[config.mk]
export PLATFORM = ihp-sg13g2
export DESIGN_NAME = player_cannon
export DESIGN_NICKNAME = d
export VERILOG_FILES = /design/src/rtl/player_cannon.sv
export SDC_FILE = /design/constraint.sdc
export NUM_CORES = 1
export LEC_CHECK = 0
export BUFFER_PORTS_ARGS = -buffer_cell sg13g2_buf_4
export CORE_AREA = 30 30 150 183
export CTS_CLUSTER_DIAMETER = 40
export DETAILED_ROUTE_END_ITERATION = 7
export DIE_AREA = 0 0 180 213
export PLACE_DENSITY = 0.83
export SKIP_LAST_GASP = 1
export SLEW_MARGIN = 20
export SYNTH_ARGS = -nofsm -noshare
export SYNTH_HDL_FRONTEND = slang
export SYNTH_SLANG_ARGS = --single-unit
[constraint.sdc]
create_clock -name clk_4 -period 4.2 [get_ports clk_4]
set_clock_uncertainty 0.2 [all_clocks]
set_input_delay 0.21 -clock clk_4 [delete_from_list [all_inputs] [get_ports clk_4]]
set_output_delay 0.21 -clock clk_4 [all_outputs]
set_load 0.02 [all_outputs]
[src/rtl/player_cannon.sv]
// Player ship: movement, single projectile, enemy-shot hit detection,
// lives / invulnerability / game-over tracking on the game-tick clock.
module player_cannon #(
  parameter int unsigned SHIP_Y       = 450,
  parameter int unsigned X_CENTER     = 320,
  parameter int unsigned X_MIN        = 20,
  parameter int unsigned X_MAX        = 620,
  parameter int unsigned HALF_W       = 10,
  parameter int unsigned HALF_H       = 8,
  parameter int unsigned PROJ_STEP    = 2,
  parameter int unsigned LIVES        = 3,
  parameter int unsigned INVULN_TICKS = 63
) (
  input  logic        clk_4,
  input  logic        clr,
  input  logic        play,
  input  logic        btn_left,
  input  logic        btn_right,
  input  logic        btn_fire,
  input  logic        projectile_hit,
  input  logic [45:0] enemy_projectiles_x,
  input  logic [44:0] enemy_projectiles_y,
  output logic [9:0]  ship_x,
  output logic [9:0]  projectiles_x,
  output logic [9:0]  projectiles_y,
  output logic [1:0]  lives,
  output logic        player_hit,
  output logic        game_over,
  output logic        invuln
);

  localparam int unsigned XW    = 10;
  localparam int unsigned CW    = 11;
  localparam int unsigned TW    = 6;
  localparam int unsigned LW    = 2;
  localparam int unsigned SLOTS = 5;

  localparam logic [1:0] IDLE  = 2'd0;
  localparam logic [1:0] ALIVE = 2'd1;
  localparam logic [1:0] HIT   = 2'd2;
  localparam logic [1:0] DEAD  = 2'd3;

  logic [1:0]    state, state_n;
  logic [TW-1:0] timer, timer_n;
  logic          fire_q;
  logic [XW-1:0] ship_n, px_n, py_n;
  logic [LW-1:0] lives_n;
  logic          hit_n, over_n, invuln_n;

  logic [XW-1:0] ex [SLOTS];
  logic [XW-1:0] ey [SLOTS];
  logic [SLOTS-1:0] slot_hit;
  logic          fire_edge, hit_any;

  // Unpack the enemy buses; slot 4 carries a full 10-bit x.
  always_comb begin
    for (int k = 0; k < SLOTS - 1; k++) begin
      ex[k] = XW'(enemy_projectiles_x[9*k +: 9]);
      ey[k] = XW'(enemy_projectiles_y[9*k +: 9]);
    end
    ex[SLOTS-1] = enemy_projectiles_x[45:36];
    ey[SLOTS-1] = XW'(enemy_projectiles_y[44:36]);
  end

  // Box test at 11 bits, written with additions only so nothing underflows.
  always_comb begin
    for (int k = 0; k < SLOTS; k++) begin
      slot_hit[k] = (ey[k] != '0)
                  && (CW'(ey[k]) + CW'(HALF_H) >= CW'(SHIP_Y))
                  && (CW'(ey[k]) <= CW'(SHIP_Y) + CW'(HALF_H))
                  && (CW'(ex[k]) + CW'(HALF_W) > CW'(ship_x))
                  && (CW'(ex[k]) < CW'(ship_x) + CW'(HALF_W));
    end
  end

  assign hit_any   = |slot_hit;
  assign fire_edge = btn_fire & ~fire_q;

  always_comb begin
    state_n = state;
    timer_n = timer;
    ship_n  = ship_x;
    px_n    = projectiles_x;
    py_n    = projectiles_y;
    lives_n = lives;
    hit_n   = 1'b0;

    if (state == ALIVE || state == HIT) begin
      if (btn_left && !btn_right && (CW'(ship_x) > CW'(X_MIN)))
        ship_n = ship_x - XW'(1);
      else if (btn_right && !btn_left && (CW'(ship_x) < CW'(X_MAX)))
        ship_n = ship_x + XW'(1);

      // Retirement beats stepping; a busy projectile also blocks any fire edge.
      if (projectiles_y != '0) begin
        if (projectile_hit || (CW'(projectiles_y) <= CW'(PROJ_STEP))) begin
          px_n = '0;
          py_n = '0;
        end else begin
          py_n = projectiles_y - XW'(PROJ_STEP);
        end
      end else if (state == ALIVE && fire_edge) begin
        px_n = ship_x;
        py_n = XW'(SHIP_Y - 10);
      end
    end

    case (state)
      IDLE: if (play) state_n = ALIVE;
      ALIVE: begin
        if (hit_any) begin
          hit_n = 1'b1;
          if (lives > LW'(1)) begin
            lives_n = lives - LW'(1);
            timer_n = TW'(INVULN_TICKS);
            state_n = HIT;
          end else begin
            lives_n = '0;
            px_n    = '0;
            py_n    = '0;
            state_n = DEAD;
          end
        end
      end
      HIT: begin
        if (timer <= TW'(1)) begin
          timer_n = '0;
          state_n = ALIVE;
        end else begin
          timer_n = timer - TW'(1);
        end
      end
      default: begin
        px_n = '0;
        py_n = '0;
      end
    endcase

    // Dropping play re-initialises everything and overrides any same-tick hit.
    if (!play) begin
      state_n = IDLE;
      timer_n = '0;
      ship_n  = XW'(X_CENTER);
      px_n    = '0;
      py_n    = '0;
      lives_n = LW'(LIVES);
      hit_n   = 1'b0;
    end

    over_n   = (state_n == DEAD);
    invuln_n = (state_n == HIT);
  end

  always_ff @(posedge clk_4 or negedge clr) begin
    if (!clr) begin
      state         <= IDLE;
      timer         <= '0;
      fire_q        <= 1'b0;
      ship_x        <= XW'(X_CENTER);
      projectiles_x <= '0;
      projectiles_y <= '0;
      lives         <= LW'(LIVES);
      player_hit    <= 1'b0;
      game_over     <= 1'b0;
      invuln        <= 1'b0;
    end else begin
      state         <= state_n;
      timer         <= timer_n;
      fire_q        <= btn_fire;
      ship_x        <= ship_n;
      projectiles_x <= px_n;
      projectiles_y <= py_n;
      lives         <= lives_n;
      player_hit    <= hit_n;
      game_over     <= over_n;
      invuln        <= invuln_n;
    end
  end

endmodule

======== Yosys cells after proc, flatten, opt, wreduce, memory -nomap -nowiden ========
Cells that the tools add are included.
word-level totals
  bits in registers ....................... 44
  input bits .............................. 98
  word-level logic and storage cells ...... 142
cells by class
  add/subtract/negate cells ............... 16
  magnitude comparators ................... 25
  equality and inequality tests ........... 11
  muxes and demuxes ....................... 37
  bitwise logic cells ..................... 2
  reductions and logical operators ........ 41
operators by type and width
  cell                                                                                  count
  10-bit 2-to-1 mux                                                                     18
  9-bit by 4-bit adder with 10-bit output, second input constant                        9
  10-bit nonzero test                                                                   6
  10-bit by 9-bit greater-or-equal comparator with 1-bit output, second input constant  5
  9-bit less-or-equal comparator, second input constant                                 5
  9-bit by 11-bit < comparator with 1-bit output                                        4
  10-bit > comparator                                                                   4
  10-bit case mux with 2 select lines                                                   2
  1-bit logical AND                                                                     25
  6-bit 2-to-1 mux                                                                      4
  10-bit by 4-bit adder with 11-bit output, second input constant                       2
  2-bit 2-to-1 mux                                                                      7
  6-bit case mux with 2 select lines                                                    1
  11-bit by 10-bit > comparator with 1-bit output                                       1
  10-bit by 11-bit < comparator with 1-bit output                                       1
  10-bit by 1-bit adder with 10-bit output, second input constant                       1
  10-bit by 5-bit > comparator with 1-bit output, second input constant                 1
  10-bit by 2-bit less-or-equal comparator with 1-bit output, second input constant     1
  10-bit < comparator, second input constant                                            1
  10-bit by 1-bit subtractor with 10-bit output, second input constant                  1
  10-bit by 2-bit subtractor with 10-bit output, second input constant                  1
  2-bit equality test, second input constant                                            3
  6-bit by 1-bit less-or-equal comparator with 1-bit output, second input constant      1
  2-bit by 1-bit != test with 1-bit output, second input constant                       3
  18 further kinds                                                                      25

======== Logic depth before layout (Yosys ltp) ========
Gate-level depths: netlist of the first run.
  depth in word-level cells ............... 11
  depth in mapped cells ................... 17

======== Worst setup path after synthesis of the first run ========
Ideal clock, no wire load.
  path type ............................... register to register
  start ................................... register ship_x[1]
  end ..................................... register projectiles_x[6]
  arrival time ............................ 1.822 ns
  required time ........................... 3.872 ns
  setup slack ............................. 2.050 ns
  stages on the path, launching flop included .. 17
  path buffers ............................ 5
  cell sequence ........................... dfrbpq_1 buf_4 a21o_1 buf_4 nand3_1 xnor2_1 buf_2 nor2_1 nor4_1 a221oi_1 nand2_1 nand3_1 o21ai_1 a21oi_2 buf_8 buf_16 nor3_2
between the ends
  longest elaborated chain between the ends .. 7
  elaborated cells between the ends (all ways) .. 25
  those cells by class .................... add/sub (1); order compare (10); mux (3); reduce/logical (11)
RTL lines
  what                                                                          RTL line  source
  start: declaration                                                            23        output logic [9:0] ship_x,
  start signal: assignment                                                      159       ship_x <= XW'(X_CENTER);
  start signal: assignment                                                      170       ship_x <= ship_n;
  10-bit by 4-bit adder with 11-bit output, or another cell as far along        72        && (CW'(ex[k]) < CW'(ship_x) + CW'(HALF_W));
  9-bit by 11-bit < comparator with 1-bit output, or another cell as far along  72
  1-bit logical AND                                                             72
  5-bit OR reduction *                                                          76        assign hit_any = |slot_hit;
  10-bit 2-to-1 mux *                                                           111       if (hit_any) begin
  10-bit case mux with 2 select lines *                                         108       case (state)
  10-bit 2-to-1 mux *                                                           140       if (!play) begin
  net px_n[6]                                                                   46        logic [XW-1:0] ship_n, px_n, py_n;
  end signal: assignment                                                        171       projectiles_x <= px_n;
  end: declaration                                                              24        output logic [9:0] projectiles_x,
The timed path passes the listed nets; every way through them passes the cells marked *.
A chain may end at the register's enable or synchronous reset.

======== Worst setup path after layout of the first run ========
  start ................................... register ship_x[7]
  end ..................................... register projectiles_y[7]
between the ends
  longest elaborated chain between the ends .. 7
  elaborated cells between the ends (all ways) .. 25
  those cells by class .................... add/sub (1); order compare (10); mux (3); reduce/logical (11)
RTL lines
  what                                                                          RTL line  source
  10-bit by 4-bit adder with 11-bit output, or another cell as far along        72
  9-bit by 11-bit < comparator with 1-bit output, or another cell as far along  72
  1-bit logical AND                                                             72
  5-bit OR reduction *                                                          76
  10-bit 2-to-1 mux *                                                           111
  10-bit case mux with 2 select lines *                                         108
  10-bit 2-to-1 mux *                                                           140
  net py_n[7]                                                                   46
  end signal: assignment                                                        172       projectiles_y <= py_n;
  end: declaration                                                              25        output logic [9:0] projectiles_y,
Marked as above.

==> flow_summary_export.csv, run 1 <==
group,metric,value,unit
sta,tightest_slew,343,ps
sta,min_period,2700,ps
setup_path,cp_max_fo,8,
yosys,synth_xor_area_share,4.00,%
routing,wl_metal4,1980,um
floorplanning,die_w,180,um
sta,final.setup.tns,0,ps
placed_design,dpl.cell_count,1006,
clocking,clk_pin_slew,30,ps
sta,setup_viol_count_final,0,
floorplanning,io_pins,133,
floorplanning,num_tap_cells,0,
finish,antenna_cells,0,
finish,final_core_util,66.9,%
routing,drc,0,
finish,final_common_cell,"o21ai_1",
grt,grt_max_degree,9,
routing,drt_iter0_drc,580,
worst_hold_path,hp-class,"input pin to flip-flop",
yosys,synth_nets,991,
sta,drv_fanout,0,
yosys,syn_inst,893,
sta,slew_headroom,86.3,%
clocking,cts_inserted_buffers,9,
routing,wirelength,26300,um
placed_design,routabilityCongestion,0.548,
setup_path,cp-end-kind,"flip-flop",
sta,rsz0062_at_grt,"no",
finish,final_cell_mix,"137 x o21ai_1, 132 x buf_4, 79 x buf_1",
clocking,numClockSinks,44,
grt,antenna_found_initial,0,
finish,area_delta_synth_final,14.8,%
clocking,cts-htree-levels,3,
clocking,cts_tree,"done",
clocking,insertion_delay,170,ps
power,ir_drop,0.00224,V
grt,grt_pass1_wl,41100,um
setup_path,path_class,"flip-flop to flip-flop",
finish,drive_gt1_share,16.1,%
yosys,synth_comb_area_leader,"simple AND/OR/NAND/NOR gates",
routing,post_drt_wl_per_cell,25.8,um
floorplanning,start_util,58.3,%
power,powerDensity,120,mW/mm^2
yosys,synth_mux_area_share,0.724,%
routing,wl_metal3,9730,um
yosys,synth_cell_types,36,
routing,drt-metal2-wl,14600,um
status,status,"finished, final reports clean",
clocking,cts_root_buf,"buf_8",
floorplanning,die_area,0.0383,sq mm
routing,detail-route-antenna-nets,0,
placed_design,port_buffers,132,
finish,fin_nets,1116,
routing,viasPerCell,6.59,
yosys,ys_seq_area_share,20.5,%
sta,fmax,370,MHz
setup_path,worstPathArrival,2540,ps
routing,drt_pass1_iterations,5,
routing,vias,6718,
sta,finalHoldViolations,0,
finish,fin_cells,1020,
yosys,ys_ff_latch,44,
setup_path,worstPathRequired,4040,ps
power,leakage,435,nW
grt,grt_use_total,9.04,%
placed_design,dpl.hpwl,22500,um
setup_path,cp-start-kind,"flip-flop",
yosys,syn_area,0.0105,sq mm
clocking,ctsLongestPathBuffers,2,
power,p_total,1.45,mW
sta,final_max_slew_viol_count,0,
yosys,synth_compound_area_share,30.0,%
run,drv_cap,0,
grt,grt_pass1_vias,6155,
floorplanning,core_area,0.0181,sq mm
yosys,synth-simple-area-share,31.4,%
clocking,cts_setup_buffers,0,
floorplanning,die_h,213,um
grt,grt_overflow,0,
sta,fin_crit_sh,64.4,%
yosys,yosys_warnings,1,
yosys,synthFlopType,"dfrbpq_1",
floorplanning,rows,40,
yosys,syn_avg_cell_area,11.8,sq um
## cell families (layout without fill, tap and decap cells)
| logic type | count (synthesis) | count (layout) |
|---|---|---|
| buffers and inverters | 140 | 267 |
| multiplexers | 4 | 4 |
| flip-flops | 44 | 44 |
| AND/OR/NAND/NOR | 362 | 362 |
| XOR/XNOR | 29 | 29 |
| AO/OA/AOI/OAI | 314 | 314 |
## synth_stat cells, drive strengths merged (24+ instances only)
library cell / count / share of area [%]
a21o: 26 / 3.1
a21oi: 81 / 7.2
a22oi: 53 / 5.5
and2: 24 / 2.1
buf: 98 / 11
dfrbpq: 44 / 20
inv: 42 / 2.2
nand2: 64 / 4.4
nand2b: 29 / 2.5
nand3: 28 / 2.4
nor2: 65 / 4.5
nor3: 51 / 5.2
o21ai: 137 / 12
or2: 26 / 2.3
xnor2: 26 / 3.6
## worst max-delay path, stage by stage (launching register included)
cell      delay (ps)
dfrbpq_1         250
inv_1            160
buf_1            210
or3_1            220
buf_1            160
a21oi_1           90
nor4_1           160
a221oi_1         120
o21ai_1           70
nand3_1          210
o21ai_1          230
a21oi_2          200
buf_1            190
nor3_1           120
## stage by stage
stage	hold WS, ps	instance area [sq um]	setup slack (ps)
finish	27.9	12100	1500
global route	17.3	12100	1270
CTS	19.0	12100	1520
detailed placement	107	11800	1520
global placement	96.6	11800	1570
floorplan	42.2	10500	2050
## final timing paths
check	start	endpoint	slack, ps	depth (start not counted)
worst max-delay path	ship_x[7]	projectiles_y[7]	1500	13
worst min-delay path	play	projectiles_y[9]	30	3
worst max register to register	ship_x[7]	projectiles_y[7]	1500	13
worst min register to register	lives[0]	lives[1]	110	2
max in group asynchronous	clr	ship_x[0]	3140	4
min in group asynchronous	clr	invuln	40	1
## metal layers
layer	vias up	share of wire [%]	track usage, %
Metal5	-	0.038	0
Metal4	4	7.5	0.279
Metal3	328	37	11.6
Metal2	2958	55	26.1
Metal1	3428	-	-
## what timing repair did
item | 4_1_cts | 5_1_grt
resized for setup | 0 | 0
hold buffers | 1 | 0
endpoints found under the hold margin | 1 | 0
## power by group
part / internal [mW] / switching (mW)
clock network: 0.160 / 0.105
registers: 0.613 / 0.0243
logic: 0.235 / 0.316
## sequential cells by signal, indices dropped and copies added (netlist names)
signal	flops
projectiles_y	10
lives	2
projectiles_x	10
game_over	1
timer	6
ship_x	10
state	2
invuln	1
player_hit	1
fire_q	1
## layout make-up
cell class              instances  area (sq um)
repair buffers                212          2510
multi-input cells             709          6970
flip-flops and latches         44          2160
clock buffers                   9           212
fillers                      1020          5980
clock inverters                 4          21.8
inverters                      42           230
No activity file was read; power rests on OpenSTA's default activity.
==> inputs of run 2 (changes only) <==
--- a/config.mk
+++ b/config.mk
@@ -5,12 +5,13 @@
 export SDC_FILE = /design/constraint.sdc
 export NUM_CORES = 1
 export LEC_CHECK = 0
+export ABC_AREA = 1
 export BUFFER_PORTS_ARGS = -buffer_cell sg13g2_buf_4
-export CORE_AREA = 30 30 150 183
+export CORE_AREA = 30 30 150 182
 export CTS_CLUSTER_DIAMETER = 40
 export DETAILED_ROUTE_END_ITERATION = 7
-export DIE_AREA = 0 0 180 213
-export PLACE_DENSITY = 0.83
+export DIE_AREA = 0 0 180 212
+export PLACE_DENSITY = 0.78
 export SKIP_LAST_GASP = 1
 export SLEW_MARGIN = 20
 export SYNTH_ARGS = -nofsm -noshare
==> constraint.sdc (replaced) <==
create_clock -name clk_4 -period 2.2 [get_ports clk_4]
set_clock_uncertainty 0.2 [all_clocks]
set_input_delay 0.11 -clock clk_4 [delete_from_list [all_inputs] [get_ports clk_4]]
set_output_delay 0.11 -clock clk_4 [all_outputs]
set_load 0.02 [all_outputs]
==> run 2 against run 1 <==
Effect of this change:
- worst hold slack better by 7.3 ps
- utilization fell by 2.3 points
- final cell count is 0.39% higher
- largest power group is now combinational cells
- sequential power increased by 110%
- highest routed layer is now Metal4
- fmax is 28% higher
==> flow_summary_export.csv, run 2 <==
group,metric,value,unit
status,status,"finished, final reports clean",
run,drv_cap,0,
setup_path,worstPathArrival,1970,ps
sta,min_period,2120,ps
grt,grt_max_degree,9,
placed_design,dpl.hpwl,19200,um
yosys,synthTopCellsByArea,"dfrbpq_1 24%, nand2_1 16%, nor2_1 9.0%",
sta,finalHoldViolations,0,
yosys,synth_nets,931,
grt,grt_pass1_vias,5257,
placed_design,post-place-ws,56.8,ps
grt,antenna_found_initial,0,
sta,setup_viol_count_final,0,
clocking,cts-htree-levels,3,
routing,viasPerCell,5.42,
clocking,cts_inserted_buffers,9,
sta,slew_headroom,90.4,%
clocking,insertion_delay,180,ps
sta,rsz0062_at_grt,"yes",
sta,fin_crit_sh,96.3,%
finish,fin_nets,1120,
power,ir_drop,0.00436,V
clocking,cts_root_buf,"buf_8",
routing,wirelength,22600,um
sta,tightest_slew,241,ps
clocking,cts_tree,"done",
setup_path,path_class,"flip-flop to flip-flop",
finish,antenna_cells,0,
placed_design,port_buffers,132,
floorplanning,die_h,212,um
sta,setup_ws,80.4,ps
floorplanning,start_util,50.4,%
yosys,synthFlopType,"dfrbpq_1",
floorplanning,num_tap_cells,0,
sta,final_max_slew_viol_count,0,
yosys,ys_seq_area_share,23.7,%
yosys,yosysMostFrequentCell,"nand2_1",
clocking,ctsLongestPathBuffers,2,
yosys,synth_cell_types,32,
clocking,numClockSinks,44,
setup_path,cp_max_fo,8,
yosys,ys_ff_latch,44,
floorplanning,io_pins,133,
finish,final_cell_mix,"185 x nand2_1, 135 x buf_4, 106 x nor2_1",
floorplanning,die_area,0.0382,sq mm
routing,vias,5550,
sta,fmax,472,MHz
floorplanning,rows,40,
yosys,syn_inst,833,
yosys,syn_area,0.00911,sq mm
finish,area_delta_synth_final,28.3,%
yosys,synthTopCellsByCount,"196 x nand2_1, 113 x nor2_1, 82 x inv_1, 76 x a21oi_1, 62 x nand3_1",
setup_path,cp-start-kind,"flip-flop",
yosys,yosys_warnings,1,
yosys,yosys.area.top_type,"dfrbpq_1",
routing,drc,0,
grt,grt_overflow,0,
setup_path,cp-end-kind,"flip-flop",
finish,final_common_cell,"nand2_1",
finish,drive_gt1_share,26.4,%
setup_path,worstPathRequired,2050,ps
worst_hold_path,hp-class,"input pin to flip-flop",
routing,drt_iter0_drc,320,
finish,top_regs,"projectiles_x (10), projectiles_y (10), ship_x (10)",
sta,final.setup.tns,0,ps
routing,post_drt_wl_per_cell,22.1,um
yosys,syn_avg_cell_area,10.9,sq um
clocking,clk_pin_slew,30,ps
yosys,synth_top_area_share,23.7,%
routing,drt_pass1_iterations,4,
power,leakage,467,nW
grt,grt_use_total,7.69,%
sta,drv_fanout,0,
power,powerDensity,342,mW/mm^2
floorplanning,die_w,180,um
floorplanning,core_area,0.0181,sq mm
routing,detail-route-antenna-nets,0,
placed_design,routabilityCongestion,0.568,
grt,grt_pass1_wl,34300,um
-- run 2: cell count changes after synthesis, sizes merged, moves of 21 or more --
cell | previous run | this run
buf | 98 | 26
nor3 | 51 | 17
nor2 | 65 | 129
and2 | 24 | 1
o21ai | 137 | 36
nand2 | 64 | 236
a22oi | 53 | 21
a21o | 26 | 5
or2 | 26 | 0
inv | 42 | 91
nand3 | 28 | 62
-- run 2: routing by layer --
metal	share of wire, %	wire length, um	up-vias	track usage [%]
Metal2	58	13200	2318	21.3
Metal1	-	-	3109	-
Metal4	3.4	772	0	0
Metal3	38	8690	123	10.8
Metal5	0	0	-	0
-- run 2: power by group --
part           switching (mW)  internal (mW)
Clock                   0.206          0.306
Sequential             0.0985           1.26
Combinational            1.24          0.884
Total                    1.54           2.45
-- run 2: through the flow --
stage               hold slack, ps  utilization, %  total power [mW]  std cells  cell area (sq um)
floorplan                    -57.8               -              2.76        833               9110
global placement              6.92            61.1              3.30        996              11000
detailed placement            8.33            61.1              3.32        996              11000
CTS                           24.4            62.6              3.84       1011              11300
global route                  47.6            64.6              4.28       1024              11700
finish                        35.2            64.6              3.99       1024              11700
-- run 2: kinds of logic after synthesis --
logic type / share of synthesized area, %
AO/OA/AOI/OAI: 15.0
buffers and inverters: 10.6
XOR/XNOR: 5.90
flip-flops: 23.7
AND/OR/NAND/NOR: 44.9
-- run 2: what timing repair did --
action,in CTS,in global routing
hold buffers,2,0
setup buffers,0,13
gates resized for setup,0,54
hold endpoints to repair,6,0
setup endpoints to repair,0,30
-- run 2: area by class of cell --
class | instances | area [sq um]
Multi-Input combinational cell | 672 | 6140
Sequential cell | 44 | 2160
Clock inverter | 4 | 21.8
Inverter | 91 | 555
Clock buffer | 9 | 212
Timing Repair Buffer | 204 | 2590
Fill cell | 1028 | 6390
-- run 2: path summary, 6_finish.rpt --
check                                from                to  slack [ps]  cells after the start
max in group asynchronous             clr         ship_x[1]         930                      4
worst max-delay path            ship_x[2]  projectiles_y[6]          80                     20
worst max register to register  ship_x[2]  projectiles_y[6]          80                     20
min in group asynchronous             clr          timer[2]         310                      2
worst min register to register   timer[4]          timer[4]          90                      2
worst min-delay path                 play  projectiles_y[1]          40                      5
-- run 2: critical path, cell delays in order, from the launching register on --
cell and delay, ps:
dfrbpq_2 200, nand2_2 60, nand2_2 90, nand3_1 80
buf_2 120, nand2_2 50, nand2_2 40, buf_8 100
nor2_2 40, a21oi_2 70, nand2_2 70, nand2_2 40
a21oi_2 50, nand2_1 50, nand2_2 60, nor2_2 70
nand3_1 130, nand3_1 130, nand2_2 140, buf_8 130
nor3_2 70
==> inputs of run 3 (changes only) <==
--- a/config.mk
+++ b/config.mk
@@ -7,11 +7,11 @@
 export LEC_CHECK = 0
 export ABC_AREA = 1
 export BUFFER_PORTS_ARGS = -buffer_cell sg13g2_buf_4
-export CORE_AREA = 30 30 150 182
+export CORE_AREA = 30 30 142 172
 export CTS_CLUSTER_DIAMETER = 40
 export DETAILED_ROUTE_END_ITERATION = 7
-export DIE_AREA = 0 0 180 212
-export PLACE_DENSITY = 0.78
+export DIE_AREA = 0 0 172 202
+export PLACE_DENSITY = 0.84
 export SKIP_LAST_GASP = 1
 export SLEW_MARGIN = 20
 export SYNTH_ARGS = -nofsm -noshare
==> constraint.sdc (replaced) <==
create_clock -name clk_4 -period 2.67 [get_ports clk_4]
set_clock_uncertainty 0.2 [all_clocks]
set_input_delay 0.1335 -clock clk_4 [delete_from_list [all_inputs] [get_ports clk_4]]
set_output_delay 0.1335 -clock clk_4 [all_outputs]
set_load 0.02 [all_outputs]
==> run 3 against run 2 <==
Effect of this change:
- cell area decreased by 4.6%
- via count rose by 5.1%
- sequential cell count is the same
- sequential power is 17% lower
- clock-buffer cell count stayed put
- fmax is 10% lower
- die area shrank 9.0%
- critical path type unchanged
- largest power group unchanged
==> flow_summary_export.csv, run 3 (synthesized netlist as in run 2, its figures left out) <==
group,metric,value,unit
setup_path,worstPathRequired,2520,ps
floorplanning,start_util,58.5,%
clocking,cts_tree,"done",
placed_design,port_buffers,132,
finish,fill_cells,797,
setup_path,cp-start-kind,"flip-flop",
sta,fin_crit_sh,88.6,%
power,ir_drop,0.00438,V
setup_path,cp_max_fo,8,
placed_design,dpl.hpwl,20200,um
grt,grt_max_degree,9,
setup_path,reg2reg_slack,300,ps
clocking,insertion_delay,170,ps
routing,drt-metal2-wl,13100,um
routing,drt_pass1_iterations,5,
finish,drive_gt1_share,22.6,%
finish,stdcell_area,0.0111,sq mm
routing,detail-route-antenna-nets,0,
floorplanning,die_area,0.0347,sq mm
setup_path,crit_chain,"buf_2, xnor2_1, buf_1, nor2_1, a21oi_1, nand2_1, nand2_1, nand2_2, nand2_2, nand2_2, nand2_2, nand2_1, nand2_1, nor2_1, nor2_1, nand3_1, nand2_2, nand3_1, nand2_2, nand2_1, nand2_1",
routing,wl_metal4,1380,um
sta,drv_fanout,0,
clocking,cts_root_buf,"buf_8",
placed_design,routabilityCongestion,0.568,
setup_path,rr_worst_depth,21,
status,status,"finished, final reports clean",
grt,grt_overflow,0,
floorplanning,core_area,0.0156,sq mm
finish,final_common_cell,"nand2_1",
sta,fmax,423,MHz
routing,viasPerCell,5.90,
grt,antenna_found_initial,0,
floorplanning,die_h,202,um
sta,slew_headroom,89.1,%
clocking,numClockSinks,44,
setup_path,path_class,"flip-flop to flip-flop",
power,p_total,3.11,mW
sta,setup_viol_count_final,0,
power,powerDensity,279,mW/mm^2
setup_path,worstPathArrival,2220,ps
run,drv_cap,0,
routing,wirelength,23200,um
finish,multi_input_area,0.00599,sq mm
grt,grt_pass1_wl,35300,um
clocking,cts_inserted_buffers,9,
clocking,clk_pin_slew,30,ps
floorplanning,num_tap_cells,0,
worst_hold_path,whs_endpoint,"projectiles_y[1]",
floorplanning,die_w,172,um
routing,vias,5834,
sta,final_max_slew_viol_count,0,
finish,fin_nets,1084,
worst_hold_path,hp-class,"input pin to flip-flop",
grt,grt_pass1_vias,5295,
finish,area_delta_synth_final,22.4,%
worst_hold_path,whs_path_depth,5,
setup_path,cpPeakStageDelay,240,ps
sta,min_period,2370,ps
finish,antenna_cells,0,
routing,drt_iter0_drc,369,
routing,post_drt_wl_per_cell,23.4,um
sta,finalHoldViolations,0,
clocking,cts-htree-levels,3,
placed_design,placed_area,0.0108,sq mm
routing,drc,0,
setup_path,worstReg2RegStart,"ship_x[2]",
floorplanning,rows,37,
floorplanning,io_pins,133,
finish,top_regs,"projectiles_x (10), projectiles_y (10), ship_x (10)",
setup_path,crit_slowest_cell,"dfrbpq_1",
routing,wl_metal3,8660,um
sta,final.setup.tns,0,ps
finish,final-seq-area,0.00216,sq mm
power,leakage,351,nW
finish,final_cell_mix,"196 x nand2_1, 133 x buf_4, 113 x nor2_1",
worst_hold_path,min_from,"projectile_hit",
sta,tightest_slew,272,ps
grt,grt_use_total,8.76,%
sta,rsz0062_at_grt,"no",
setup_path,r2r_end,"timer[0]",
clocking,ctsLongestPathBuffers,2,
setup_path,cp-end-kind,"flip-flop",
finish,final_core_util,71.6,%
[run 3: cell types whose count changed in the layout (fill, tap and decap cells not counted), moves of 2 or more]
cell,before,now
nor3_1,10,13
nor2_1,106,113
nand2_2,51,40
nor2_2,23,16
dfrbpq_1,40,44
nor3_2,7,4
buf_1,54,27
buf_2,7,5
a21oi_2,15,3
nand2_1,185,196
buf_8,15,9
a21oi_1,64,76
dfrbpq_2,4,0
buf_4,135,133
[run 3: stage by stage]
| stage | setup slack [ps] | instances | hold slack [ps] |
|---|---|---|---|
| after floorplan | 703 | 833 | -34.3 |
| after global placement | 291 | 970 | 29.5 |
| after detailed placement | 206 | 970 | 31.8 |
| after CTS | 178 | 986 | 58.9 |
| after global routing | 1.53 | 988 | 69.7 |
| final | 304 | 988 | 69.3 |
[run 3: critical path: cells and delay by family, from the launching register on]
| family | cells | cell delay, ps |
|---|---|---|
| and+or+nand+nor | 17 | 1280 |
| buffers and inverters | 2 | 330 |
| DFF | 1 | 240 |
| xor gates and xnor gates | 1 | 120 |
| AOI/OAI and AO/OA | 1 | 70 |
[run 3: final cells by class]
class,count,area share [%]
sequential,44,19.3
timing repair buffer,168,19.9
inverter,91,4.88
clock inverter,4,0.195
multi-input combinational,672,53.7
clock buffer,9,1.90
[run 3: how the worst max path moves through the flow]
stage / from / end / slack [ps] / cells after the start
after floorplan: ship_x[1] / projectiles_x[0] / 700 / 20
after detailed placement: ship_x[2] / projectiles_x[3] / 210 / 18
final: ship_x[2] / timer[0] / 300 / 21
after CTS: ship_x[2] / projectiles_x[6] / 180 / 18
after global placement: ship_x[2] / projectiles_x[3] / 290 / 18
after global routing: ship_x[2] / timer[4] / 2 / 21
[run 3: power by group]
part / internal [mW] / total, mW / switching (mW)
logic: 0.613 / 1.57 / 0.958
clock network: 0.252 / 0.413 / 0.161
registers: 1.03 / 1.13 / 0.0910
total: 1.90 / 3.11 / 1.21
[run 3: routing by layer]
layer	global-route usage [%]	share of wire (%)	vias up
Metal1	-	-	3029
Metal2	24.7	57	2525
Metal3	11.5	37	280
Metal4	0.125	6.0	0
Metal5	0	0	-
[run 3: what timing repair did]
action,in CTS,in global routing
hold endpoints to repair,10,0
setup buffers,0,2
setup endpoints to repair,0,22
hold buffers,3,0
gates resized for setup,0,5
